This run uses the IHP SG13G2 PDK with a modified .lib file. The gates' delay, capacitance and power values were changed, so the results differ from those of the original IHP SG13G2. The other PDK files (.lef, .gds, wire RC) are unchanged.

===== src/rtl/multicycle_controller_if.sv =====
// Memory handshake bundle shared by instruction fetch and data access.
//   mem_req   : controller requests a memory transfer
//   MemWrite  : the request is a write
//   AdrSel    : address source, 0=PC, 1=ALUOut
//   mem_ready : memory completes the current request this cycle
interface multicycle_controller_if;
  logic mem_req;
  logic MemWrite;
  logic AdrSel;
  logic mem_ready;

  modport master (output mem_req, output MemWrite, output AdrSel, input mem_ready);
  modport slave  (input mem_req, input MemWrite, input AdrSel, output mem_ready);
endinterface


===== src/rtl/multicycle_controller.sv =====
// Multi-cycle instruction sequencer for a shared-memory RV-style datapath.
// Walks each instruction through fetch/decode/execute/memory/write-back,
// drives every datapath select and write enable, raises Done on HALT_OP and
// counts retired instructions.
// Ports:
//   clk, rst      : clock, synchronous active-high reset
//   mem           : memory handshake (master side)
//   Op, F3        : opcode and ALU function from the instruction register
//   Zero, SignBit : ALU result flags used for branch resolution
//   IrWrite, PcWrite, PcSrc, RegWrite, AluSrcA, AluSrcB, AluIn,
//   ResultSel, ImmSel : datapath controls
//   Done          : halted
//   InstrCount    : retired-instruction counter
module multicycle_controller (
  input  logic                           clk,
  input  logic                           rst,
  multicycle_controller_if.master        mem,
  input  logic [6:0]                     Op,
  input  logic [2:0]                     F3,
  input  logic                           Zero,
  input  logic                           SignBit,
  output logic                           IrWrite,
  output logic                           PcWrite,
  output logic                           PcSrc,
  output logic                           RegWrite,
  output logic [1:0]                     AluSrcA,
  output logic [1:0]                     AluSrcB,
  output logic [2:0]                     AluIn,
  output logic [1:0]                     ResultSel,
  output logic [2:0]                     ImmSel,
  output logic                           Done,
  output logic [31:0]                    InstrCount
);

  localparam int unsigned CNT_W = 32;

  localparam logic [6:0] OP_R    = 7'd0;
  localparam logic [6:0] OP_LW   = 7'd1;
  localparam logic [6:0] OP_ADDI = 7'd2;
  localparam logic [6:0] OP_XORI = 7'd3;
  localparam logic [6:0] OP_ORI  = 7'd4;
  localparam logic [6:0] OP_SLTI = 7'd5;
  localparam logic [6:0] OP_JALR = 7'd6;
  localparam logic [6:0] OP_SW   = 7'd7;
  localparam logic [6:0] OP_JAL  = 7'd8;
  localparam logic [6:0] OP_BEQ  = 7'd9;
  localparam logic [6:0] OP_BNE  = 7'd10;
  localparam logic [6:0] OP_BLT  = 7'd11;
  localparam logic [6:0] OP_BGE  = 7'd12;
  localparam logic [6:0] OP_LUI  = 7'd13;
  localparam logic [6:0] HALT_OP = 7'h7F;

  localparam logic [2:0] ALU_ADD = 3'b000;
  localparam logic [2:0] ALU_SUB = 3'b001;

  typedef enum logic [3:0] {
    FETCH, DECODE, EX_R, EX_I, MEM_ADR, MEM_RD, MEM_WR,
    WB_ALU, WB_MEM, BRANCH, JAL, JALR, LUI, DONE
  } state_t;

  state_t                 state_q, state_d;
  logic [CNT_W-1:0]       count_q;
  logic                   mem_req;
  logic                   mem_write;
  logic                   adr_sel;
  logic                   taken;

  // State register; reset restarts at FETCH.
  always_ff @(posedge clk) begin
    if (rst) state_q <= FETCH;
    else     state_q <= state_d;
  end

  // Retire counter: one tick per entry into FETCH from another state.
  always_ff @(posedge clk) begin
    if (rst)
      count_q <= '0;
    else if (state_q != FETCH && state_d == FETCH)
      count_q <= count_q + CNT_W'(1);
  end

  // Branch condition for the four branch opcodes.
  always_comb begin
    taken = 1'b0;
    case (Op)
      OP_BEQ:  taken = Zero;
      OP_BNE:  taken = ~Zero;
      OP_BLT:  taken = SignBit;
      OP_BGE:  taken = ~SignBit;
      default: taken = 1'b0;
    endcase
  end

  // Immediate format is decoded from Op regardless of state.
  always_comb begin
    ImmSel = 3'b000;
    case (Op)
      OP_SW:                         ImmSel = 3'b001;
      OP_BEQ, OP_BNE, OP_BLT, OP_BGE: ImmSel = 3'b010;
      OP_JAL:                        ImmSel = 3'b011;
      OP_LUI:                        ImmSel = 3'b100;
      default:                       ImmSel = 3'b000;
    endcase
  end

  // Next-state and Moore controls.
  always_comb begin
    state_d   = state_q;
    mem_req   = 1'b0;
    mem_write = 1'b0;
    adr_sel   = 1'b0;
    IrWrite   = 1'b0;
    PcWrite   = 1'b0;
    PcSrc     = 1'b0;
    RegWrite  = 1'b0;
    AluSrcA   = 2'b00;
    AluSrcB   = 2'b00;
    AluIn     = ALU_ADD;
    ResultSel = 2'b00;
    Done      = 1'b0;

    case (state_q)
      FETCH: begin
        mem_req = 1'b1;
        AluSrcB = 2'b10;
        if (mem.mem_ready) begin
          IrWrite = 1'b1;
          PcWrite = 1'b1;
          state_d = DECODE;
        end
      end
      DECODE: begin
        // Latch branch/JAL target (OldPC + Imm) into ALUOut.
        AluSrcA = 2'b01;
        AluSrcB = 2'b01;
        case (Op)
          OP_R:                                  state_d = EX_R;
          OP_ADDI, OP_XORI, OP_ORI, OP_SLTI:     state_d = EX_I;
          OP_LW, OP_SW:                          state_d = MEM_ADR;
          OP_JALR:                               state_d = JALR;
          OP_JAL:                                state_d = JAL;
          OP_BEQ, OP_BNE, OP_BLT, OP_BGE:        state_d = BRANCH;
          OP_LUI:                                state_d = LUI;
          HALT_OP:                               state_d = DONE;
          default:                               state_d = FETCH;
        endcase
      end
      EX_R: begin
        AluSrcA = 2'b10;
        AluIn   = F3;
        state_d = WB_ALU;
      end
      EX_I: begin
        AluSrcA = 2'b10;
        AluSrcB = 2'b01;
        AluIn   = F3;
        state_d = WB_ALU;
      end
      WB_ALU: begin
        RegWrite = 1'b1;
        state_d  = FETCH;
      end
      MEM_ADR: begin
        AluSrcA = 2'b10;
        AluSrcB = 2'b01;
        state_d = (Op == OP_SW) ? MEM_WR : (Op == OP_LW) ? MEM_RD : FETCH;
      end
      MEM_RD: begin
        mem_req = 1'b1;
        adr_sel = 1'b1;
        if (mem.mem_ready) state_d = WB_MEM;
      end
      WB_MEM: begin
        RegWrite  = 1'b1;
        ResultSel = 2'b01;
        state_d   = FETCH;
      end
      MEM_WR: begin
        mem_req   = 1'b1;
        mem_write = 1'b1;
        adr_sel   = 1'b1;
        if (mem.mem_ready) state_d = FETCH;
      end
      BRANCH: begin
        AluSrcA = 2'b10;
        AluIn   = ALU_SUB;
        PcSrc   = 1'b1;
        PcWrite = taken;
        state_d = FETCH;
      end
      JAL: begin
        RegWrite  = 1'b1;
        ResultSel = 2'b11;
        PcWrite   = 1'b1;
        PcSrc     = 1'b1;
        state_d   = FETCH;
      end
      JALR: begin
        // rd gets the not-yet-updated PC as the return address.
        AluSrcA   = 2'b10;
        AluSrcB   = 2'b01;
        PcWrite   = 1'b1;
        RegWrite  = 1'b1;
        ResultSel = 2'b11;
        state_d   = FETCH;
      end
      LUI: begin
        AluSrcA   = 2'b11;
        AluSrcB   = 2'b01;
        RegWrite  = 1'b1;
        ResultSel = 2'b10;
        state_d   = FETCH;
      end
      DONE: begin
        Done = 1'b1;
      end
      default: state_d = FETCH;
    endcase

    // Reset cycle: suppress every write/request so an abandoned instruction has no effect.
    if (rst) begin
      mem_req   = 1'b0;
      mem_write = 1'b0;
      adr_sel   = 1'b0;
      IrWrite   = 1'b0;
      PcWrite   = 1'b0;
      PcSrc     = 1'b0;
      RegWrite  = 1'b0;
      AluSrcA   = 2'b00;
      AluSrcB   = 2'b00;
      AluIn     = ALU_ADD;
      ResultSel = 2'b00;
      Done      = 1'b0;
    end
  end

  assign mem.mem_req  = mem_req;
  assign mem.MemWrite = mem_write;
  assign mem.AdrSel   = adr_sel;
  assign InstrCount   = rst ? '0 : count_q;

endmodule


===== src/flat_wrapper.sv =====
// flat-port wrapper written by rule: the top's interface ports become plain ports
module multicycle_controller_flat 
  (clk, rst, Op, F3, Zero, SignBit, IrWrite, PcWrite, PcSrc, RegWrite, AluSrcA, AluSrcB, AluIn, ResultSel, ImmSel, Done, InstrCount, mem_mem_req, mem_MemWrite, mem_AdrSel, mem_mem_ready);
  multicycle_controller_if mem_i ();
  input  logic clk;
  input  logic rst;
  input  logic [6:0] Op;
  input  logic [2:0] F3;
  input  logic Zero;
  input  logic SignBit;
  output logic IrWrite;
  output logic PcWrite;
  output logic PcSrc;
  output logic RegWrite;
  output logic [1:0] AluSrcA;
  output logic [1:0] AluSrcB;
  output logic [2:0] AluIn;
  output logic [1:0] ResultSel;
  output logic [2:0] ImmSel;
  output logic Done;
  output logic [31:0] InstrCount;
  output wire logic [$bits(mem_i.mem_req)-1:0] mem_mem_req;
  output wire logic [$bits(mem_i.MemWrite)-1:0] mem_MemWrite;
  output wire logic [$bits(mem_i.AdrSel)-1:0] mem_AdrSel;
  input wire logic [$bits(mem_i.mem_ready)-1:0] mem_mem_ready;
  assign mem_mem_req = mem_i.mem_req;
  assign mem_MemWrite = mem_i.MemWrite;
  assign mem_AdrSel = mem_i.AdrSel;
  assign mem_i.mem_ready = mem_mem_ready;
  multicycle_controller u_core (.clk(clk), .rst(rst), .mem(mem_i), .Op(Op), .F3(F3), .Zero(Zero), .SignBit(SignBit), .IrWrite(IrWrite), .PcWrite(PcWrite), .PcSrc(PcSrc), .RegWrite(RegWrite), .AluSrcA(AluSrcA), .AluSrcB(AluSrcB), .AluIn(AluIn), .ResultSel(ResultSel), .ImmSel(ImmSel), .Done(Done), .InstrCount(InstrCount));
endmodule

===== config.mk =====
export PLATFORM = ihp-sg13g2
export DESIGN_NAME = multicycle_controller_flat
export DESIGN_NICKNAME = d
export VERILOG_FILES = /design/src/rtl/multicycle_controller_if.sv /design/src/rtl/multicycle_controller.sv /design/src/flat_wrapper.sv
export SDC_FILE = /design/constraint.sdc
export NUM_CORES = 1
export LEC_CHECK = 0
export ABC_CLOCK_PERIOD_IN_PS = 2700
export BUFFER_PORTS_ARGS = -buffer_cell sg13g2_buf_2
export CAP_MARGIN = 20
export CORE_MARGIN = 35
export CORE_UTILIZATION = 30
export CTS_BUF_LIST = sg13g2_buf_8
export CTS_CLUSTER_SIZE = 4
export DETAILED_ROUTE_END_ITERATION = 8
export LIB_FILES = /design/modified/sg13g2_stdcell_typ_1p20V_25C.lib
export PLACE_DENSITY_LB_ADDON = 0.1
export SLEW_MARGIN = 20
export SYNTH_ARGS = -nofsm -noshare
export SYNTH_HDL_FRONTEND = slang
export SYNTH_SLANG_ARGS = --single-unit

===== constraint.sdc =====
create_clock -name clk -period 2.7 [get_ports clk]
set_input_delay 0.27 -clock clk [delete_from_list [all_inputs] [get_ports clk]]
set_output_delay 0.27 -clock clk [all_outputs]
set_load 0.02 [all_outputs]

===== ihp-sg13g2_excerpts/config.mk =====
# Some lines of ihp-sg13g2/config.mk
# The design's config.mk overrides what is set with ?=.
export DONT_USE_CELLS += \
sg13g2_lgcp_1 \
sg13g2_sighold \
sg13g2_slgcp_1 \
sg13g2_dfrbp_2
export IO_PLACER_V ?= Metal2
export IO_PLACER_H ?= Metal3
export CORE_MARGIN ?= 17.5
export PLACE_DENSITY ?= 0.65
export MIN_ROUTING_LAYER    ?= Metal2
export MAX_ROUTING_LAYER    ?= Metal5

===== ihp-sg13g2_excerpts/tech.lef =====
# Some lines of ihp-sg13g2/lef/sg13g2_tech.lef
LAYER Metal1
  TYPE ROUTING ;
  DIRECTION HORIZONTAL ;
  PITCH 0.42 ;
  WIDTH 0.16 ;
END Metal1
LAYER Metal2
  TYPE ROUTING ;
  DIRECTION VERTICAL ;
  PITCH 0.48 ;
  WIDTH 0.20 ;
END Metal2
LAYER Metal3
  TYPE ROUTING ;
  DIRECTION HORIZONTAL ;
  PITCH 0.42 ;
  WIDTH 0.20 ;
END Metal3
LAYER Metal4
  TYPE ROUTING ;
  DIRECTION VERTICAL ;
  PITCH 0.48 ;
  WIDTH 0.20 ;
END Metal4
LAYER Metal5
  TYPE ROUTING ;
  DIRECTION HORIZONTAL ;
  PITCH 0.42 ;
  WIDTH 0.20 ;
END Metal5
# Some lines of ihp-sg13g2/lef/sg13g2_stdcell.lef
SITE CoreSite
  CLASS CORE ;
  SIZE 0.48 BY 3.78 ;
END CoreSite

===== ihp-sg13g2_excerpts/setRC.tcl =====
# Some lines of ihp-sg13g2/setRC.tcl
# Resistance in kohm and capacitance in pF, per um of wire. Final timing uses extracted values instead.
set_layer_rc -layer Metal2 -resistance 2.53519E-03 -capacitance 1.69121E-04
set_layer_rc -layer Metal3 -resistance 1.54329E-03 -capacitance 1.82832E-04
set_layer_rc -layer Metal4 -resistance 6.31424E-04 -capacitance 1.66454E-04
set_layer_rc -layer Metal5 -resistance 6.84051E-04 -capacitance 8.57431E-05
set_wire_rc -signal -resistance 2.07259E-03 -capacitance 1.73072E-04
set_wire_rc -clock -resistance 2.48603E-03 -capacitance 1.44812E-04

===== ihp-sg13g2_excerpts/modified/cells.lib =====
/* Modified .lib (not the original IHP SG13G2 values) */
/* An excerpt, not the whole library; the values are the modified ones that the flow read. Cells:
   for some kinds of gate, the type with the most total area after synthesis of run 1. It also
   covers part of the worst setup path after layout of run 1. Delay tables are given for some arcs
   of that path, cut to the rows and columns near its slews and loads. Of an arc's conditions, only
   those that set its delay on the path are kept. The other tables are samples, cut to their first
   index points. Other cells, attributes and tables are omitted. */
/* /design/modified/sg13g2_stdcell_typ_1p20V_25C.lib (modified) */
library (sg13g2_stdcell_typ_1p20V_25C) {
  delay_model : table_lookup;
  capacitive_load_unit (1,pf);
  leakage_power_unit : "1pW";
  time_unit : "1ns";
  voltage_unit : "1V";
  nom_voltage : 1.2;
  power_lut_template (POWER_7x7ds1) {
    variable_1 : input_transition_time;
    variable_2 : total_output_net_capacitance;
  }
  lu_table_template (TIMING_DELAY_7x7ds1) {
    variable_1 : input_net_transition;
    variable_2 : total_output_net_capacitance;
  }
  power_lut_template (passive_POWER_7x1ds1) {
    variable_1 : input_transition_time;
  }
  cell (sg13g2_a21oi_1) {
    area : 9.072;
    cell_leakage_power : 163.702;
    pin (Y) {
      direction : "output";
      function : "!((A1*A2)+B1)";
    }
    pin (A1) {
      direction : "input";
      capacitance : 0.00328517;
      rise_capacitance : 0.00325465;
      fall_capacitance : 0.00331569;
    }
    pin (A2) {
      direction : "input";
      capacitance : 0.00332394;
      rise_capacitance : 0.00337444;
      fall_capacitance : 0.00327344;
    }
    pin (B1) {
      direction : "input";
      capacitance : 0.00313734;
      rise_capacitance : 0.00321419;
      fall_capacitance : 0.00306049;
    }
  }
  cell (sg13g2_a221oi_1) {
    area : 14.5152;
    pin (Y) {
      direction : "output";
      function : "!((A1*A2)+(B1*B2)+C1)";
      timing () {
        related_pin : "B1";
        timing_sense : negative_unate;
        timing_type : combinational;
        when : "(A1 * !A2 * B2 * !C1)";
        cell_rise (TIMING_DELAY_7x7ds1) {
          index_1 ("0.0186, 0.0966");
          index_2 ("0.0234, 0.039, 0.0648");
          values ( \
            "0.269571, 0.394746, 0.60146", \
            "0.296615, 0.422333, 0.629609" \
          );
        }
      }
    }
    pin (A1) {
      direction : "input";
      capacitance : 0.00323354;
      rise_capacitance : 0.00320596;
      fall_capacitance : 0.00326112;
    }
    pin (A2) {
      direction : "input";
      capacitance : 0.00327269;
      rise_capacitance : 0.00332533;
      fall_capacitance : 0.00322007;
    }
    pin (B1) {
      direction : "input";
      capacitance : 0.00318774;
      rise_capacitance : 0.00317867;
      fall_capacitance : 0.00319681;
    }
    pin (B2) {
      direction : "input";
      capacitance : 0.00329244;
      rise_capacitance : 0.00336292;
      fall_capacitance : 0.00322197;
    }
    pin (C1) {
      direction : "input";
      capacitance : 0.00311293;
      rise_capacitance : 0.00319737;
      fall_capacitance : 0.00302849;
    }
  }
  cell (sg13g2_and2_1) {
    area : 9.072;
    cell_leakage_power : 317.879;
    pin (X) {
      direction : "output";
      function : "(A*B)";
    }
    pin (A) {
      direction : "input";
      capacitance : 0.00277139;
      rise_capacitance : 0.00277336;
      fall_capacitance : 0.00276941;
    }
    pin (B) {
      direction : "input";
      capacitance : 0.00276437;
      rise_capacitance : 0.00282256;
      fall_capacitance : 0.00270619;
    }
  }
  cell (sg13g2_and3_1) {
    area : 12.7008;
    pin (X) {
      direction : "output";
      function : "(A*B*C)";
      timing () {
        related_pin : "A";
        timing_sense : positive_unate;
        timing_type : combinational;
        cell_fall (TIMING_DELAY_7x7ds1) {
          index_1 ("0.0186, 0.0966, 0.174");
          index_2 ("0.001, 0.0234");
          values ( \
            "0.0458516, 0.0891936", \
            "0.0722352, 0.116696", \
            "0.0891495, 0.134875" \
          );
        }
      }
    }
    pin (A) {
      direction : "input";
      capacitance : 0.00276393;
      rise_capacitance : 0.00275617;
      fall_capacitance : 0.00277168;
    }
    pin (B) {
      direction : "input";
      capacitance : 0.00274071;
      rise_capacitance : 0.00278662;
      fall_capacitance : 0.0026948;
    }
    pin (C) {
      direction : "input";
      capacitance : 0.0027495;
      rise_capacitance : 0.0028085;
      fall_capacitance : 0.0026905;
    }
  }
  cell (sg13g2_buf_1) {
    area : 7.2576;
    cell_leakage_power : 130.174;
    pin (X) {
      direction : "output";
      function : "A";
      timing () {
        related_pin : "A";
        timing_sense : positive_unate;
        timing_type : combinational;
        cell_fall (TIMING_DELAY_7x7ds1) {
          index_1 ("0.0186, 0.0966, 0.174, 0.3294");
          index_2 ("0.001, 0.0234, 0.039");
          values ( \
            "0.0389967, 0.0798393, 0.105653", \
            "0.0632562, 0.105181, 0.131043", \
            "0.0780115, 0.120963, 0.146906", \
            "0.0982165, 0.143996, 0.169868" \
          );
        }
      }
    }
    pin (A) {
      direction : "input";
      capacitance : 0.00244446;
      rise_capacitance : 0.00247615;
      fall_capacitance : 0.00241277;
    }
  }
  cell (sg13g2_dfrbpq_1) {
    area : 48.9888;
    cell_leakage_power : 612.619;
    pin (Q) {
      direction : "output";
      function : "IQ";
      timing () {
        related_pin : "CLK";
        timing_sense : non_unate;
        timing_type : rising_edge;
        cell_fall (TIMING_DELAY_7x7ds1) {
          index_1 ("0.0186, 0.0966");
          index_2 ("0.001, 0.0234");
          values ( \
            "0.145028, 0.196571", \
            "0.18038, 0.232042" \
          );
        }
      }
    }
    pin (CLK) {
      direction : "input";
      capacitance : 0.00276968;
      rise_capacitance : 0.00296935;
      fall_capacitance : 0.00253673;
      internal_power () {
        rise_power (passive_POWER_7x1ds1) {
          index_1 ("0.0186, 0.0966, 0.174");
          values ( \
            "0.0199947, 0.0192955, 0.0193433" \
          );
        }
      }
    }
    pin (D) {
      direction : "input";
      capacitance : 0.00141962;
      rise_capacitance : 0.00140953;
      fall_capacitance : 0.00142972;
    }
    pin (RESET_B) {
      direction : "input";
      capacitance : 0.00508666;
      rise_capacitance : 0.00509659;
      fall_capacitance : 0.00507838;
    }
    ff (IQ,IQN) {
      clear : "RESET_B'";
      clocked_on : "CLK";
      next_state : "D";
    }
  }
  cell (sg13g2_inv_1) {
    area : 5.4432;
    cell_leakage_power : 136.717;
    pin (Y) {
      direction : "output";
      function : "!(A)";
      timing () {
        related_pin : "A";
        timing_sense : negative_unate;
        timing_type : combinational;
        cell_rise (TIMING_DELAY_7x7ds1) {
          index_1 ("0.0186, 0.0966");
          index_2 ("0.001, 0.0234");
          values ( \
            "0.0166574, 0.0687665", \
            "0.0322651, 0.103177" \
          );
        }
      }
    }
    pin (A) {
      direction : "input";
      capacitance : 0.00243733;
      rise_capacitance : 0.00248132;
      fall_capacitance : 0.00239335;
    }
  }
  cell (sg13g2_mux2_1) {
    area : 18.144;
    cell_leakage_power : 330.094;
    pin (X) {
      direction : "output";
      function : "(!S*A0)+(S*A1)";
      timing () {
        related_pin : "S";
        timing_sense : negative_unate;
        timing_type : combinational;
        when : "(A0 * !A1)";
        cell_fall (TIMING_DELAY_7x7ds1) {
          index_1 ("0.0186, 0.0966");
          index_2 ("0.001, 0.0234");
          values ( \
            "0.106727, 0.157607", \
            "0.132434, 0.183258" \
          );
        }
      }
      internal_power () {
        related_pin : "S";
        rise_power (POWER_7x7ds1) {
          index_1 ("0.0186, 0.0966");
          index_2 ("0.001, 0.0234, 0.039");
          values ( \
            "0.0123444, 0.012862, 0.0128994", \
            "0.0122202, 0.0127116, 0.012791" \
          );
        }
      }
    }
    pin (A0) {
      direction : "input";
      capacitance : 0.00255811;
      rise_capacitance : 0.00259717;
      fall_capacitance : 0.00251903;
    }
    pin (A1) {
      direction : "input";
      capacitance : 0.00265384;
      rise_capacitance : 0.00269275;
      fall_capacitance : 0.00261493;
    }
    pin (S) {
      direction : "input";
      capacitance : 0.00464629;
      rise_capacitance : 0.00468886;
      fall_capacitance : 0.00460371;
    }
  }
  cell (sg13g2_nand2_1) {
    area : 7.2576;
    cell_leakage_power : 149.492;
    pin (Y) {
      direction : "output";
      function : "!(A*B)";
    }
    pin (A) {
      direction : "input";
      capacitance : 0.00282821;
      rise_capacitance : 0.00286909;
      fall_capacitance : 0.00278734;
    }
    pin (B) {
      direction : "input";
      capacitance : 0.00291856;
      rise_capacitance : 0.00303411;
      fall_capacitance : 0.002803;
    }
  }
  cell (sg13g2_nand4_1) {
    area : 10.8864;
    pin (Y) {
      direction : "output";
      function : "!(A*B*C*D)";
      timing () {
        related_pin : "A";
        timing_sense : negative_unate;
        timing_type : combinational;
        cell_fall (TIMING_DELAY_7x7ds1) {
          index_1 ("0.3294, 0.6408");
          index_2 ("0.0234, 0.039, 0.0648, 0.108");
          values ( \
            "0.188668, 0.256213, 0.362731, 0.538918", \
            "0.23835, 0.316038, 0.43146, 0.6119" \
          );
        }
      }
    }
    pin (A) {
      direction : "input";
      capacitance : 0.00281361;
      rise_capacitance : 0.00284442;
      fall_capacitance : 0.00278279;
    }
    pin (B) {
      direction : "input";
      capacitance : 0.00295013;
      rise_capacitance : 0.00304484;
      fall_capacitance : 0.00285542;
    }
    pin (C) {
      direction : "input";
      capacitance : 0.00296849;
      rise_capacitance : 0.00307565;
      fall_capacitance : 0.00286133;
    }
    pin (D) {
      direction : "input";
      capacitance : 0.00293935;
      rise_capacitance : 0.00305884;
      fall_capacitance : 0.00281987;
    }
  }
  cell (sg13g2_nor2_1) {
    area : 7.2576;
    cell_leakage_power : 150.092;
    pin (Y) {
      direction : "output";
      function : "!(A+B)";
      internal_power () {
        related_pin : "B";
        rise_power (POWER_7x7ds1) {
          index_1 ("0.0186, 0.0966");
          index_2 ("0.001, 0.0234");
          values ( \
            "0.00371436, 0.0044091", \
            "0.00357565, 0.00398791" \
          );
        }
      }
    }
    pin (A) {
      direction : "input";
      capacitance : 0.00294946;
      rise_capacitance : 0.00292181;
      fall_capacitance : 0.0029771;
    }
    pin (B) {
      direction : "input";
      capacitance : 0.00283149;
      rise_capacitance : 0.00290299;
      fall_capacitance : 0.00275998;
    }
  }
  cell (sg13g2_nor3_2) {
    area : 16.3296;
    pin (Y) {
      direction : "output";
      function : "!(A+B+C)";
      timing () {
        related_pin : "B";
        timing_sense : negative_unate;
        timing_type : combinational;
        cell_rise (TIMING_DELAY_7x7ds1) {
          index_1 ("0.0186, 0.0966, 0.174");
          index_2 ("0.001, 0.0468");
          values ( \
            "0.0329957, 0.137391", \
            "0.0455142, 0.152229", \
            "0.0529405, 0.165584" \
          );
        }
      }
    }
    pin (A) {
      direction : "input";
      capacitance : 0.0055869;
      rise_capacitance : 0.00552309;
      fall_capacitance : 0.00565071;
    }
    pin (B) {
      direction : "input";
      capacitance : 0.00557925;
      rise_capacitance : 0.00557765;
      fall_capacitance : 0.00558084;
    }
    pin (C) {
      direction : "input";
      capacitance : 0.00540469;
      rise_capacitance : 0.00557086;
      fall_capacitance : 0.00523852;
    }
  }
  cell (sg13g2_o21ai_1) {
    area : 9.072;
    cell_leakage_power : 291.272;
    pin (Y) {
      direction : "output";
      function : "!((A1+A2)*B1)";
      timing () {
        related_pin : "A1";
        timing_sense : negative_unate;
        timing_type : combinational;
        cell_rise (TIMING_DELAY_7x7ds1) {
          index_1 ("0.0186, 0.0966");
          index_2 ("0.001, 0.0234");
          values ( \
            "0.0340892, 0.11405", \
            "0.0486276, 0.130576" \
          );
        }
      }
    }
    pin (A1) {
      direction : "input";
      capacitance : 0.00357384;
      rise_capacitance : 0.00367203;
      fall_capacitance : 0.00347566;
    }
    pin (A2) {
      direction : "input";
      capacitance : 0.00354104;
      rise_capacitance : 0.00373919;
      fall_capacitance : 0.00334288;
    }
    pin (B1) {
      direction : "input";
      capacitance : 0.00340221;
      rise_capacitance : 0.0034976;
      fall_capacitance : 0.00330682;
    }
  }
  cell (sg13g2_or3_1) {
    area : 12.7008;
    cell_leakage_power : 218.242;
    pin (X) {
      direction : "output";
      function : "(A+B+C)";
      timing () {
        related_pin : "A";
        timing_sense : positive_unate;
        timing_type : combinational;
        cell_rise (TIMING_DELAY_7x7ds1) {
          index_1 ("0.0186, 0.0966, 0.174");
          index_2 ("0.001, 0.0234");
          values ( \
            "0.0316326, 0.0647765", \
            "0.0516666, 0.0850037", \
            "0.0652871, 0.0991593" \
          );
        }
      }
    }
    pin (A) {
      direction : "input";
      capacitance : 0.00212727;
      rise_capacitance : 0.00213594;
      fall_capacitance : 0.0021186;
    }
    pin (B) {
      direction : "input";
      capacitance : 0.00207266;
      rise_capacitance : 0.00210279;
      fall_capacitance : 0.00204252;
    }
    pin (C) {
      direction : "input";
      capacitance : 0.00197053;
      rise_capacitance : 0.0020495;
      fall_capacitance : 0.00189156;
    }
  }
  cell (sg13g2_tiehi) {
    area : 7.2576;
    cell_leakage_power : 92.3251;
    pin (L_HI) {
      direction : "output";
      function : "1";
    }
  }
  cell (sg13g2_xnor2_1) {
    area : 14.5152;
    cell_leakage_power : 299.941;
    pin (Y) {
      direction : "output";
      function : "!(A^B)";
      timing () {
        related_pin : "A";
        timing_sense : non_unate;
        timing_type : combinational;
        cell_rise (TIMING_DELAY_7x7ds1) {
          index_1 ("0.0186, 0.0966");
          index_2 ("0.001, 0.0234");
          values ( \
            "0.0315497, 0.108121", \
            "0.0475239, 0.126778" \
          );
        }
      }
    }
    pin (A) {
      direction : "input";
      capacitance : 0.0047223;
      rise_capacitance : 0.00475018;
      fall_capacitance : 0.00469442;
    }
    pin (B) {
      direction : "input";
      capacitance : 0.00427418;
      rise_capacitance : 0.00429207;
      fall_capacitance : 0.00425629;
    }
  }
}

The following results are with the modified .lib, not the original.
After elaboration in Yosys (flattened, before gate mapping)
Cells that the tools add are included.
{ "op_classes": {"n_reduce_logical": 16, "bitwise": 2, "addsub": 1, "n_eq_ne": 27, "muxes": 35} }
{ "ops": {"columns": ["cell", "count"], "rows": [
  ["7-bit by 4-bit == test with 1-bit output, second input constant", 6],
  ["32-bit by 1-bit adder with 32-bit output, second input constant", 1],
  ["32-bit two-way mux", 1],
  ["4-bit one-hot mux with 8 select lines", 1],
  ["7-bit by 3-bit == test with 1-bit output, second input constant", 4],
  ["4-bit one-hot mux with 7 select lines", 1],
  ["4-bit == test, second input constant", 6],
  ["4-bit by 3-bit == test with 1-bit output, second input constant", 4],
  ["1-bit two-way mux", 16],
  ["4-bit two-way mux", 4],
  ["5-bit OR reduction", 3],
  ["7-bit by 2-bit == test with 1-bit output, second input constant", 2],
  ["2-bit one-hot mux with 3 select lines", 2],
  ["3-bit one-hot mux with 4 select lines", 1],
  ["2-bit OR reduction", 5],
  ["4-bit by 2-bit == test with 1-bit output, second input constant", 2],
  ["4-bit logical NOT", 2],
  ["4-bit OR reduction", 2],
  ["7-bit by 1-bit == test with 1-bit output, second input constant", 1],
  ["7-bit == test, second input constant", 1],
  ["7-bit logical NOT", 1],
  ["2-bit two-way mux", 3],
  ["3-bit two-way mux", 2],
  ["3-bit one-hot mux with 2 select lines", 1],
  ["8 further kinds", 9]
]} }
{ "word_totals": {"inputBits": 15, "output_inout_bits": 52, "reg_bits": 36} }

Longest topological paths before layout
Gate-level depths: netlist of run 1.
{ "logic_depth": {"depth_word": 6, "depth_mapped": 9} }

Worst setup path before layout of run 1
Ideal clock, no wire load.
{ "synth_path": {"path_type": "in2reg", "startpoint": "input port Op[1]", "endpoint": "register u_core.count_q[4]", "stages": 7, "required_time_ns": 2.588, "arrival_time_ns": 0.967, "slack_ns": 1.621, "path_cell_list": "nand2b_1 -> and3_1 -> a221oi_1 -> buf_2 -> and4_2 -> and4_1 -> mux2_1"} }
{ "synth_via": {"elab_chain_len": 6, "elab_cells_between_ends": 24} }
{ "synth_lines": {"columns": ["element", "line", "rtl"], "rows": [
  ["start: declaration", "flat_wrapper.sv:7", "input logic [6:0] Op;"],
  ["7-bit by 4-bit == test with 1-bit output (tied with other cells)", "multicycle_controller.sv:136", "case (Op)"],
  ["4-bit OR reduction (tied with other cells)", "multicycle_controller.sv:136", null],
  ["4-bit one-hot mux with 8 select lines / 4-bit two-way mux (equally long branches)", "multicycle_controller.sv:136, multicycle_controller.sv:166", null],
  ["4-bit one-hot mux with 7 select lines (*)", "multicycle_controller.sv:122", "case (state_q)"],
  ["4-bit logical NOT (*)", "multicycle_controller.sv:78", "else if (state_q != FETCH && state_d == FETCH)"],
  ["1-bit logical AND (*)", "multicycle_controller.sv:78", null],
  ["end signal: assignment", "multicycle_controller.sv:79", "count_q <= count_q + CNT_W'(1);"],
  ["end: declaration", "multicycle_controller.sv:62", "logic [CNT_W-1:0] count_q;"]
]} }
Every way passes the cells marked *; elsewhere a longest branch is shown, timed or not.
A chain may end at the register's enable or synchronous reset.

Worst setup path after layout of run 1
{ "layout_path": {"startpoint": "register u_core.state_q[2]", "endpoint": "register u_core.count_q[25]"} }
{ "layout_via": {"elab_chain_len": 5, "elab_cells_between_ends": 16} }
{ "layout_lines": {"columns": ["element", "line", "rtl"], "rows": [
  ["start: declaration", "multicycle_controller.sv:61", "state_t state_q, state_d;"],
  ["start signal: assignment", "multicycle_controller.sv:71", "else state_q <= state_d;"],
  ["4-bit by 2-bit == test with 1-bit output", "multicycle_controller.sv:122", null],
  ["2-bit OR reduction (no line)", null, null],
  ["4-bit one-hot mux with 7 select lines", "multicycle_controller.sv:122", null],
  ["4-bit logical NOT", "multicycle_controller.sv:78", null],
  ["1-bit logical AND (*)", "multicycle_controller.sv:78", null]
]} }
Marks and branches as above.

Cells and area after synthesis of run 1, for the excerpt's cell types
{ "synth_cells_by_type": {"columns": ["cell_type", "count", "area_um2"], "rows": [
  ["dfrbpq_1", 36, 1763.6],
  ["mux2_1", 20, 362.9],
  ["nor2_1", 50, 362.9],
  ["o21ai_1", 20, 181.4],
  ["a21oi_1", 16, 145.2],
  ["nand2_1", 19, 137.9],
  ["nand4_1", 12, 130.6],
  ["buf_1", 15, 108.9],
  ["or3_1", 8, 101.6],
  ["and2_1", 10, 90.7],
  ["xnor2_1", 5, 72.6],
  ["inv_1", 13, 70.8],
  ["nor3_2", 3, 49.0],
  ["and3_1", 3, 38.1],
  ["a221oi_1", 2, 29.0],
  ["tiehi", 1, 7.3],
  ["types not in the excerpt (17)", 102, 1072.1],
  ["all cells", 335, 4724.5]
]} }

Worst setup path after layout of run 1, arc by arc
With extracted wires. A load is pins plus wire; the timer also models wire resistance, so a delay can differ from the table's value at that load.
{ "layout_path_start": {"path_type": "reg2reg", "launch_clock_arrival_ns": 0.1238} }
{ "layout_path_arcs": {"columns": ["cell_type", "pins", "edges", "input_wire_delay_ns", "input_transition_ns", "fanout", "output_load_pF", "cell_delay_ns"], "rows": [
  ["dfrbpq_1", "CLK->Q", "rise->fall", 0.0000, 0.0206, 5, 0.0182, 0.1855],
  ["buf_1", "A->X", "fall->fall", 0.0002, 0.0600, 7, 0.0321, 0.1074],
  ["and3_1", "A->X", "fall->fall", 0.0003, 0.0779, 3, 0.0122, 0.0878],
  ["a221oi_1", "B1->Y", "fall->rise", 0.0001, 0.0368, 8, 0.0372, 0.3860],
  ["nand4_1", "A->Y", "rise->fall", 0.0010, 0.4657, 7, 0.0395, 0.2837],
  ["buf_1", "A->X", "fall->fall", 0.0011, 0.2568, 8, 0.0345, 0.1513],
  ["nor3_2", "B->Y", "fall->rise", 0.0006, 0.0844, 1, 0.0055, 0.0540],
  ["mux2_1", "S->X", "rise->fall", 0.0000, 0.0414, 1, 0.0027, 0.1181]
]} }
{ "layout_path_end": {"arrival_time_ns": 1.5011, "required_time_ns": 2.7158, "slack_ns": 1.2147} }

The following results are with the modified .lib, not the original.
==> impl_metrics.csv, run 1 <==
group,metric,value,unit
status,status,"finished clean",
placement,hpwl,9280,µm
setup_path,rrSetupSlack,1210,ps
clocking,clock-root-buffer,"buf_8",
global_route,antenna_found_initial,0,
power,seqPwrFrac,63.4,%
yosys,synth_simple_gate_area_share,37.7,%
power,p_clk_share,31.2,%
power,intPower,1.87,mW
cells_and_area,ff_latch_area,1760,µm²
cells_and_area,area_growth,23.0,%
power,p_sw_share,10.3,%
clocking,tritoncts,"done",
drt,drc,0,
clocking,cts-hold-fix-buffers,0,
cells_and_area,final_cells,455,
cells_and_area,diodes,0,
cells_and_area,drive_gt1_share,17.6,%
setup_path,max_stage_delay,390,ps
job,drv_cap,0,
placement,routabilityCongestion,0.495,
timing,slew_viol_final,0,
timing,slew-limit-headroom,81.4,%
yosys,synthDominantCellAreaShare,37.3,%
timing,worstMarginPinSlew,466,ps
die,dieArea,38200,µm²
setup_path,crit_arrival,1500,ps
global_route,grt_pass1_wl,16900,µm
global_route,track_usage,3.84,%
setup_path,crit_fanout,8,
power,comb_power_share,5.4,%
timing,setup_viol,0,
clocking,ctsResizeCount,0,
cells_and_area,layout_common_cells,"buf_2, nor2_1, dfrbpq_1, tiehi, nor2b_1",
setup_path,cp-start-kind,"flip-flop",
global_route,overflow,0,
yosys,ys_top_cells_by_area,"dfrbpq_1, mux2_1, nor2_1",
setup_path,worstSetupEndpointType,"flip-flop",
yosys,ys_types,33,
placement,io_buffers,66,
drt,dr.pass1.iters,4,
drt,drt_iter0_markers,64,
clocking,clk_latency,120,ps
yosys,syn_avg_cell_area,14.1,µm²
timing,fin_crit_sh,55.0,%
power,peakVddDrop,0.00579,V
timing,setup_tns,0,ps
min_path,min_path_type,"reg -> reg",
timing,hold_viol,0,
timing,max_freq,0.673,GHz
yosys,synth_area,4720,µm²
power,p_leak,937,nW
setup_path,crit_chain,"buf_1, and3_1, a221oi_1, nand4_1, buf_1, nor3_2, mux2_1",
yosys,synth_compound_area_share,9.48,%
die,start_util,31.2,%
timing,fin_skew,3.23,ps
drt,wire_per_inst,24.4,µm
cells_and_area,layout_commonest_cell,"buf_2",
timing,rsz0062_at_grt,"false",
timing,worst_slack,1210,ps
setup_path,worstPathRequired,2720,ps
timing,drv_fanout,0,
die,nWellTaps,0,
drt,avgViaCountPerCell,5.36,
yosys,yosysSeqAreaShare,37.3,%
yosys,synth-seq-cells,36,
setup_path,reg2reg_depth,7,
min_path,min_delay_path_depth,2,
cells_and_area,layout.nets,468,
die,die_width,195,µm
clocking,path_clk_slew,20,ps
placement,post-place-ws,1100,ps
yosys,netlist_instances,335,
cells_and_area,multi_input_area,2690,µm²
min_path,worstHoldStart,"u_core.count_q[22]$_SDFFE_PP0P_",
cells_and_area,fill_cells,1033,
clocking,h-tree-depth,3,
setup_path,critPathBufInv,2,
drt,finalWirelength,11100,µm
yosys,synth_top_area_cell,"dfrbpq_1",
yosys,synth_ff_type,"dfrbpq_1",
clocking,clock-sinks,36,
global_route,grt_pass1_vias,2545,
min_path,whs_endpoint,"u_core.count_q[22]$_SDFFE_PP0P_",
power,power.total,2.09,mW
setup_path,path_class,"reg -> reg",
setup_path,crit_top_cell,"buf_1",
setup_path,crit_family,"simple AND/OR/NAND/NOR gates",
die,io_pins,67,
placement,numPlacedInstances,442,
die,die_y,195,µm
clocking,cts_setup_buffers,0,
setup_path,cp_slowest_cell,"a221oi_1",
power,pwr_density_cell,359,nW/µm²
yosys,synth_comb_area_leader,"simple AND/OR/NAND/NOR gates",
die,core_area,15200,µm²
power,p_switching,0.215,mW
yosys,synth_xor_area_share,2.15,%
yosys,synthMuxAreaShare,7.68,%
drt,via_count,2439,
clocking,cts_buffers,9,
die,rows,32,
setup_path,timing.rr.end,"u_core.count_q[25]$_SDFFE_PP0P_",
drt,antenna_left,0,
timing,fin_crit,1490,ps
yosys,ys_warn_count,1,
global_route,grt_max_degree,9,
clocking,clock_path_buffers,2,
setup_path,r2r_start,"u_core.state_q[2]$_SDFF_PP0_",
-- per-stage QoR --
stage	instance area, µm²	util (%)	hold slack [ps]
2_1_floorplan	4980	-	246
3_3_place_gp	5580	36.8	260
3_5_place_dp	5580	36.8	264
4_1_cts	5810	38.4	270
5_1_grt	5810	38.4	287
6_report	5810	38.4	265
-- cell usage after synthesis (8+ instances only) --
library cell / instances
or3_1: 8
o21ai_1: 20
nor2b_1: 35
mux2_1: 20
nand2_1: 19
inv_1: 13
nand2b_1: 8
nand4_1: 12
nor3_1: 11
nor4_1: 9
buf_1: 15
a21oi_1: 16
nor2_1: 50
and2_1: 10
nand3_1: 11
dfrbpq_1: 36
-- flip-flops by register name, indices dropped and copies added (netlist names) --
register / flops
u_core.state_q: 4
u_core.count_q: 32
-- cell type report --
cell class	instances	area share [%]
multi-input cells	265	46.4
repair buffers	92	13.5
clock buffers	9	3.65
flip-flops and latches	36	30.3
clock inverters	4	0.375
tie cells	36	4.50
inverters	13	1.22
-- layer usage --
metal   share of wire [%]  GRT usage [%]  wire length [µm]
Metal4               0.82              0                91
Metal2                 61           10.2              6760
Metal5                  0              0                 0
Metal3                 38           5.64              4250
-- kinds of logic after synthesis --
group / count (synthesis)
xor gates and xnor gates: 7
AOI/OAI and AO/OA: 46
muxes: 20
DFF: 36
buffers and inverters: 33
other: 1
and+or+nand+nor: 192
-- power by group through the flow --
stage / clock [mW] / combinational (mW) / sequential, mW
2_1_floorplan: 0 / 0.0775 / 1.33
5_1_grt: 0.685 / 0.124 / 1.32
4_1_cts: 0.665 / 0.113 / 1.32
3_3_place_gp: 0 / 0.113 / 1.33
6_report: 0.651 / 0.112 / 1.32
3_5_place_dp: 0 / 0.113 / 1.33
-- tightest hold or removal path, cell delays in order, from the launching register on --
cell      delay, ps
dfrbpq_1        160
o21ai_1          20
a21oi_1          40
-- how the worst max path moves through the flow --
stage	from	slack, ps	cells after the start	to
after CTS	u_core.state_q[2]$_SDFF_PP0_	1180	7	u_core.count_q[25]$_SDFFE_PP0P_
after global routing	u_core.state_q[2]$_SDFF_PP0_	1020	7	u_core.count_q[25]$_SDFFE_PP0P_
final	u_core.state_q[2]$_SDFF_PP0_	1210	7	u_core.count_q[25]$_SDFFE_PP0P_
after floorplan	Op[1]	1620	7	u_core.count_q[4]$_SDFFE_PP0P_
after global placement	Op[1]	1130	8	u_core.count_q[25]$_SDFFE_PP0P_
after detailed placement	Op[1]	1100	8	u_core.count_q[25]$_SDFFE_PP0P_
Power figures use the tool's default switching activity.
==> inputs of run 2 (changes only) <==
--- a/config.mk
+++ b/config.mk
@@ -5,7 +5,8 @@
 export SDC_FILE = /design/constraint.sdc
 export NUM_CORES = 1
 export LEC_CHECK = 0
-export ABC_CLOCK_PERIOD_IN_PS = 2700
+export ABC_AREA = 1
+export ABC_CLOCK_PERIOD_IN_PS = 1500
 export BUFFER_PORTS_ARGS = -buffer_cell sg13g2_buf_2
 export CAP_MARGIN = 20
 export CORE_MARGIN = 35
==> constraint.sdc (replaced) <==
create_clock -name clk -period 1.5 [get_ports clk]
set_input_delay 0.15 -clock clk [delete_from_list [all_inputs] [get_ports clk]]
set_output_delay 0.15 -clock clk [all_outputs]
set_load 0.02 [all_outputs]
The following results are with the modified .lib, not the original.
==> run 2 against run 1 <==
Effect of this change: clock-buffer cell count did not move; die area fell by 5.1%; via count fell by 1.9%; sequential share of layout area rose by 1.9 points; largest power group unchanged.
==> impl_metrics.csv, run 2 <==
group,metric,value,unit
yosys,synth_commonest_cells,"nor2_1, inv_1, nor3_1, dfrbpq_1, nand2_1",
setup_path,crit_top_cell,"nand3_1",
yosys,synth_top_area_cell,"dfrbpq_1",
cells_and_area,reg_top3,"u_core.count_q x32, u_core.state_q x4",
global_route,track_usage,3.78,%
clocking,clock_path_buffers,2,
clocking,cts-hold-fix-buffers,0,
setup_path,cp-startpoint,"u_core.state_q[3]$_SDFF_PP0_",
clocking,cts_buffers,9,
min_path,whs_endpoint,"u_core.count_q[4]$_SDFFE_PP0P_",
yosys,yosysSeqAreaShare,40.5,%
die,dieArea,36300,µm²
power,p_switching,0.371,mW
global_route,overflow,0,
clocking,cts_setup_buffers,0,
clocking,clock-sinks,36,
power,p_leak,864,nW
die,core_area,14100,µm²
clocking,ctsResizeCount,0,
setup_path,path_class,"reg -> reg",
cells_and_area,layout.nets,489,
drt,via_count,2393,
setup_path,crit_family,"simple AND/OR/NAND/NOR gates",
cells_and_area,largest_reg_flops,32,
die,die_width,190,µm
power,intPower,3.35,mW
timing,setup_tns,0,ps
timing,slew_viol_final,0,
setup_path,cp_slowest_cell,"dfrbpq_1",
timing,hold_viol,0,
drt,drt_iter0_markers,76,
global_route,use_metal4,0,%
die,start_util,30.9,%
yosys,yosysMostFrequentCell,"nor2_1",
cells_and_area,diodes,0,
timing,drv_fanout,0,
timing,setup_viol,0,
setup_path,r2r_start,"u_core.state_q[3]$_SDFF_PP0_",
drt,avgViaCountPerCell,5.03,
timing,timing.hold.ws,232,ps
clocking,path_clk_slew,20,ps
cells_and_area,layout_common_cells,"nor2_1, buf_2, inv_1, nor3_1",
clocking,clk_latency,120,ps
clocking,tritoncts,"done",
cells_and_area,area_growth,25.8,%
placement,hpwl,8620,µm
setup_path,reg2reg_depth,13,
yosys,synth-seq-cells,36,
min_path,worstHoldStart,"u_core.count_q[4]$_SDFFE_PP0P_",
cells_and_area,drive_gt1_share,22.7,%
timing,worstMarginPinSlew,203,ps
power,pwr_density_cell,680,nW/µm²
setup_path,worstPathRequired,1520,ps
yosys,synth_ff_type,"dfrbpq_1",
drt,drc,0,
setup_path,timing.rr.end,"u_core.count_q[31]$_SDFFE_PP0P_",
timing,slew-limit-headroom,91.9,%
yosys,netlist_instances,357,
status,status,"finished clean",
placement,io_buffers,66,
drt,finalWirelength,9990,µm
setup_path,crit_arrival,1070,ps
timing,fin_crit_sh,70.4,%
power,p_sw_share,9.97,%
global_route,grt_max_degree,9,
cells_and_area,final_core_util,38.9,%
setup_path,worstSetupEndpointType,"flip-flop",
timing,max_freq,0.947,GHz
setup_path,critPathBufInv,0,
timing,fin_crit,1060,ps
yosys,ys_warn_count,1,
yosys,synth_area,4350,µm²
cells_and_area,regMostFlops,"u_core.count_q",
setup_path,cp-start-kind,"flip-flop",
setup_path,crit_chain,"nor3_1, nor2_2, nand2_2, nor2_2, nand3_1, nor2b_2, nand3_1, nor3_2, nand3_1, nor3_2, nand2_2, nand2_1, nor2b_2",
power,power.total,3.72,mW
power,comb_power_share,4.8,%
yosys,ys_types,26,
die,io_pins,67,
global_route,use_metal3,6.99,%
power,peakVddDrop,0.00505,V
setup_path,crit_fanout,6,
global_route,grt-busiest-layer,"Metal2",
global_route,antenna_found_initial,0,
job,drv_cap,0,
drt,wire_per_inst,21.0,µm
global_route,grt_pass1_vias,2561,
timing,fin_skew,2.77,ps
min_path,min_delay_path_depth,2,
clocking,h-tree-depth,3,
clocking,clock-root-buffer,"buf_8",
die,nWellTaps,0,
setup_path,max_stage_delay,240,ps
power,seqPwrFrac,63.9,%
setup_path,rrSetupSlack,440,ps
drt,dr.pass1.iters,4,
die,die_y,190,µm
yosys,synthDominantCellAreaShare,40.5,%
power,p_clk_share,31.3,%
die,rows,31,
cells_and_area,fill_cells,972,
placement,routabilityCongestion,0.549,
min_path,min_path_type,"reg -> reg",
drt,antenna_left,0,
yosys,ys_top_cells_by_area,"dfrbpq_1, nor2_1, nor3_1",
yosys,syn_avg_cell_area,12.2,µm²
cells_and_area,layout_commonest_cell,"nor2_1",
timing,rsz0062_at_grt,"false",
global_route,grt_use_metal2,8.22,%
global_route,grt_pass1_wl,15600,µm
[run 2: layout make-up]
type                    count  area (µm²)  share of cell area (%)
flip-flops and latches     36        1760                    32.2
repair buffers             79         693                    12.7
tie cells                  36         261                    4.77
inverters                  60         361                    6.60
clock inverters             4        21.8                   0.398
multi-input cells         252        2160                    39.5
clock buffers               9         212                    3.88
[run 2: layer usage]
layer   up-vias  routed length [µm]
Metal4        0                  26
Metal3        8                5040
Metal1     1355                   -
Metal5        -                   0
Metal2     1030                4930
[run 2: power groups by stage]
stage / Sequential [mW] / Clock, mW / Combinational [mW]
global placement: 2.39 / 0 / 0.179
floorplan: 2.39 / 0 / 0.107
global route: 2.38 / 1.23 / 0.199
finish: 2.38 / 1.16 / 0.178
detailed placement: 2.39 / 0 / 0.179
CTS: 2.38 / 1.19 / 0.180
[run 2: kinds of logic after synthesis]
| kind of cell | after synthesis | synth area share [%] |
|---|---|---|
| other | 1 | 0.167 |
| DFF | 36 | 40.5 |
| buffers and inverters | 68 | 9.63 |
| AOI/OAI and AO/OA | 20 | 4.50 |
| and+or+nand+nor | 232 | 45.2 |
[run 2: worst max-delay path by stage]
stage / slack (ps) / cells after the start / to
2_1_floorplan: 610 / 15 / u_core.count_q[31]$_SDFFE_PP0P_
3_3_place_gp: 460 / 13 / u_core.count_q[31]$_SDFFE_PP0P_
3_5_place_dp: 450 / 13 / u_core.count_q[31]$_SDFFE_PP0P_
4_1_cts: 450 / 13 / u_core.count_q[31]$_SDFFE_PP0P_
5_1_grt: 350 / 13 / u_core.count_q[31]$_SDFFE_PP0P_
6_report: 440 / 13 / u_core.count_q[31]$_SDFFE_PP0P_
[run 2: tightest hold or removal path, cell delays in order (launching register included)]
cell	delay, ps
dfrbpq_1	160
nor2_1	30
nor3_1	20
[run 2: through the flow]
stage / std cells / setup WS [ps] / area (µm²)
3_3_place_gp: 463 / 457 / 5240
2_1_floorplan: 392 / 613 / 4600
6_report: 476 / 444 / 5470
4_1_cts: 476 / 446 / 5470
3_5_place_dp: 463 / 446 / 5240
5_1_grt: 476 / 354 / 5470
==> inputs of run 3 (changes only) <==
--- a/config.mk
+++ b/config.mk
@@ -5,8 +5,8 @@
 export SDC_FILE = /design/constraint.sdc
 export NUM_CORES = 1
 export LEC_CHECK = 0
-export ABC_AREA = 1
-export ABC_CLOCK_PERIOD_IN_PS = 1500
+export ABC_AREA = 0
+export ABC_CLOCK_PERIOD_IN_PS = 1000
 export BUFFER_PORTS_ARGS = -buffer_cell sg13g2_buf_2
 export CAP_MARGIN = 20
 export CORE_MARGIN = 35
==> constraint.sdc (replaced) <==
create_clock -name clk -period 1 [get_ports clk]
set_input_delay 0.1 -clock clk [delete_from_list [all_inputs] [get_ports clk]]
set_output_delay 0.1 -clock clk [all_outputs]
set_load 0.02 [all_outputs]
The following results are with the modified .lib, not the original.
==> run 3 against run 2 <==
Effect of this change: total power rose by 53%; fmax is 6.1% higher; cell area up 18%; setup slack worse by 440 ps; register-to-register slack worse by 440 ps; global-route usage rose by 0.23 points; critical endpoint is now u_core.count_q[25]$_SDFFE_PP0P_.
==> impl_metrics.csv, run 3 (synthesized netlist as in run 1, its figures left out) <==
group,metric,value,unit
status,status,"finished clean",
timing,worstMarginPinSlew,152,ps
drt,dr.pass1.iters,4,
placement,routabilityCongestion,0.497,
die,core_area,15200,µm²
setup_path,worstPathRequired,1010,ps
setup_path,worstSetupEndpointType,"flip-flop",
clocking,clk_latency,120,ps
setup_path,reg2reg_depth,10,
placement,postPlaceCellArea,6020,µm²
timing,setup_tns,0,ps
placement,hpwl,9680,µm
drt,wl_metal3,4490,µm
power,p_switching,0.591,mW
cells_and_area,layout_common_cells,"buf_2, buf_1, nor2_1, tiehi",
drt,wl_metal4,116,µm
clocking,clock-root-buffer,"buf_8",
global_route,grt_pass1_wl,17700,µm
cells_and_area,largest_reg_flops,32,
clocking,h-tree-depth,3,
setup_path,cp-startpoint,"u_core.state_q[0]$_SDFF_PP0_",
die,dieArea,38200,µm²
timing,fin_crit,995,ps
cells_and_area,fin_area,6480,µm²
min_path,min_delay_path_depth,2,
die,nWellTaps,0,
timing,fin_skew,2.72,ps
power,p_clk_share,30.8,%
power,intPower,5.11,mW
clocking,clock_path_buffers,2,
placement,numPlacedInstances,496,
setup_path,cp-start-kind,"flip-flop",
clocking,cts_buffers,9,
cells_and_area,diodes,0,
job,drv_cap,0,
setup_path,crit_fanout,8,
cells_and_area,regMostFlops,"u_core.count_q",
clocking,tritoncts,"done",
min_path,whs_endpoint,"u_core.state_q[2]$_SDFF_PP0_",
setup_path,cp_slowest_cell,"dfrbpq_2",
cells_and_area,layout.nets,533,
die,start_util,31.2,%
cells_and_area,drive_gt1_share,22.5,%
power,p_sw_share,10.4,%
timing,slew_viol_final,0,
setup_path,crit_cells,10,
timing,worst_slack,4.79,ps
setup_path,timing.rr.end,"u_core.count_q[25]$_SDFFE_PP0P_",
setup_path,crit_arrival,1010,ps
cells_and_area,reg_top3,"u_core.count_q x32, u_core.state_q x4",
die,die_width,195,µm
cells_and_area,layout_commonest_cell,"buf_2",
drt,drt_iter0_markers,99,
global_route,overflow,0,
drt,antenna_left,0,
global_route,track_usage,4.00,%
timing,slew-limit-headroom,93.9,%
min_path,min_path_type,"in -> reg",
setup_path,r2r_start,"u_core.state_q[0]$_SDFF_PP0_",
power,pwr_density_cell,879,nW/µm²
global_route,grt_max_degree,9,
die,rows,32,
drt,via_count,2706,
timing,setup_viol,0,
timing,rsz0062_at_grt,"true",
drt,finalWirelength,11800,µm
power,comb_power_share,6.6,%
drt,avgViaCountPerCell,5.20,
clocking,clock-sinks,36,
placement,post-place-ws,-39.3,ps
setup_path,crit_family,"buffers and inverters",
power,peakVddDrop,0.0104,V
timing,fin_crit_sh,99.5,%
timing,hold_viol,0,
placement,io_buffers,66,
cells_and_area,area_growth,37.2,%
global_route,antenna_found_initial,0,
drt,wire_per_inst,22.7,µm
cells_and_area,final_cells,520,
global_route,grt_pass1_vias,2685,
timing,drv_fanout,0,
drt,drc,0,
drt,wl_metal2,7180,µm
die,io_pins,67,
power,seqPwrFrac,62.6,%
power,p_leak,878,nW
setup_path,rrSetupSlack,5,ps
setup_path,path_class,"reg -> reg",
clocking,path_clk_slew,20,ps
setup_path,crit_chain,"buf_2, o21ai_1, and2_1, a221oi_1, buf_2, nand4_1, buf_8, buf_8, nor3_2, mux2_1",
min_path,worstHoldStart,"rst",
setup_path,max_stage_delay,180,ps
setup_path,critPathBufInv,4,
timing,max_freq,1.00,GHz
die,die_y,195,µm
power,power.total,5.70,mW
-- run 3: cell types whose count changed in the layout (fill, tap and decap cells not counted), moves of 7 or more --
cell	delta
nor3_1	-35
nand4_1	+9
nor2_1	-44
o21ai_1	+17
or3_1	+8
and2_1	+10
nand2b_1	+7
buf_1	+56
nor2b_1	+21
mux2_1	+20
inv_1	-38
buf_2	+15
nand2_2	-13
nand2_1	-17
-- run 3: per-stage QoR --
step | hold WS, ps | util, %
final | 119 | 42.8
after global routing | 125 | 42.8
after CTS | 115 | 41.9
after detailed placement | 254 | 39.7
after global placement | 246 | 39.7
after floorplan | 215 | -
-- run 3: what timing repair did --
action	CTS	global route
endpoints found under the setup margin	15	29
resized for setup	11	20
cloned	0	0
setup buffers	5	6
hold endpoints to repair	0	0
pin swaps	4	6
hold buffers	0	0
-- run 3: how the worst max path moves through the flow --
stage,slack (ps),end
2_1_floorplan,1,u_core.count_q[4]$_SDFFE_PP0P_
3_3_place_gp,-30,u_core.count_q[31]$_SDFFE_PP0P_
3_5_place_dp,-40,u_core.count_q[19]$_SDFFE_PP0P_
4_1_cts,-1,u_core.count_q[17]$_SDFFE_PP0P_
5_1_grt,-40,u_core.count_q[10]$_SDFFE_PP0P_
6_report,5,u_core.count_q[25]$_SDFFE_PP0P_
-- run 3: worst reg2reg max path, stage delays in order, from the launching register on --
cell and delay [ps]:
dfrbpq_2 180, buf_2 60, o21ai_1 30, and2_1 60
a221oi_1 80, buf_2 100, nand4_1 80, buf_8 80
buf_8 50, nor3_2 40, mux2_1 120
-- run 3: power groups by stage --
| stage | Clock [mW] | Combinational (mW) | Sequential (mW) |
|---|---|---|---|
| detailed placement | 0 | 0.361 | 3.59 |
| CTS | 1.80 | 0.366 | 3.57 |
| global placement | 0 | 0.360 | 3.59 |
| floorplan | 0 | 0.209 | 3.59 |
| finish | 1.76 | 0.375 | 3.57 |
| global route | 1.86 | 0.406 | 3.57 |
-- run 3: cell type report --
type	count	area, µm²
tie cells	36	261
inverters	13	70.8
fillers	1004	8670
flip-flops and latches	36	1770
clock inverters	4	21.8
multi-input cells	265	2770
clock buffers	9	212
repair buffers	157	1370
-- run 3: routing by layer --
metal / part of all wire [%] / GRT usage (%)
Metal2: 61 / 10.7
Metal5: 0 / 0
Metal4: 0.98 / 0
Metal3: 38 / 5.80
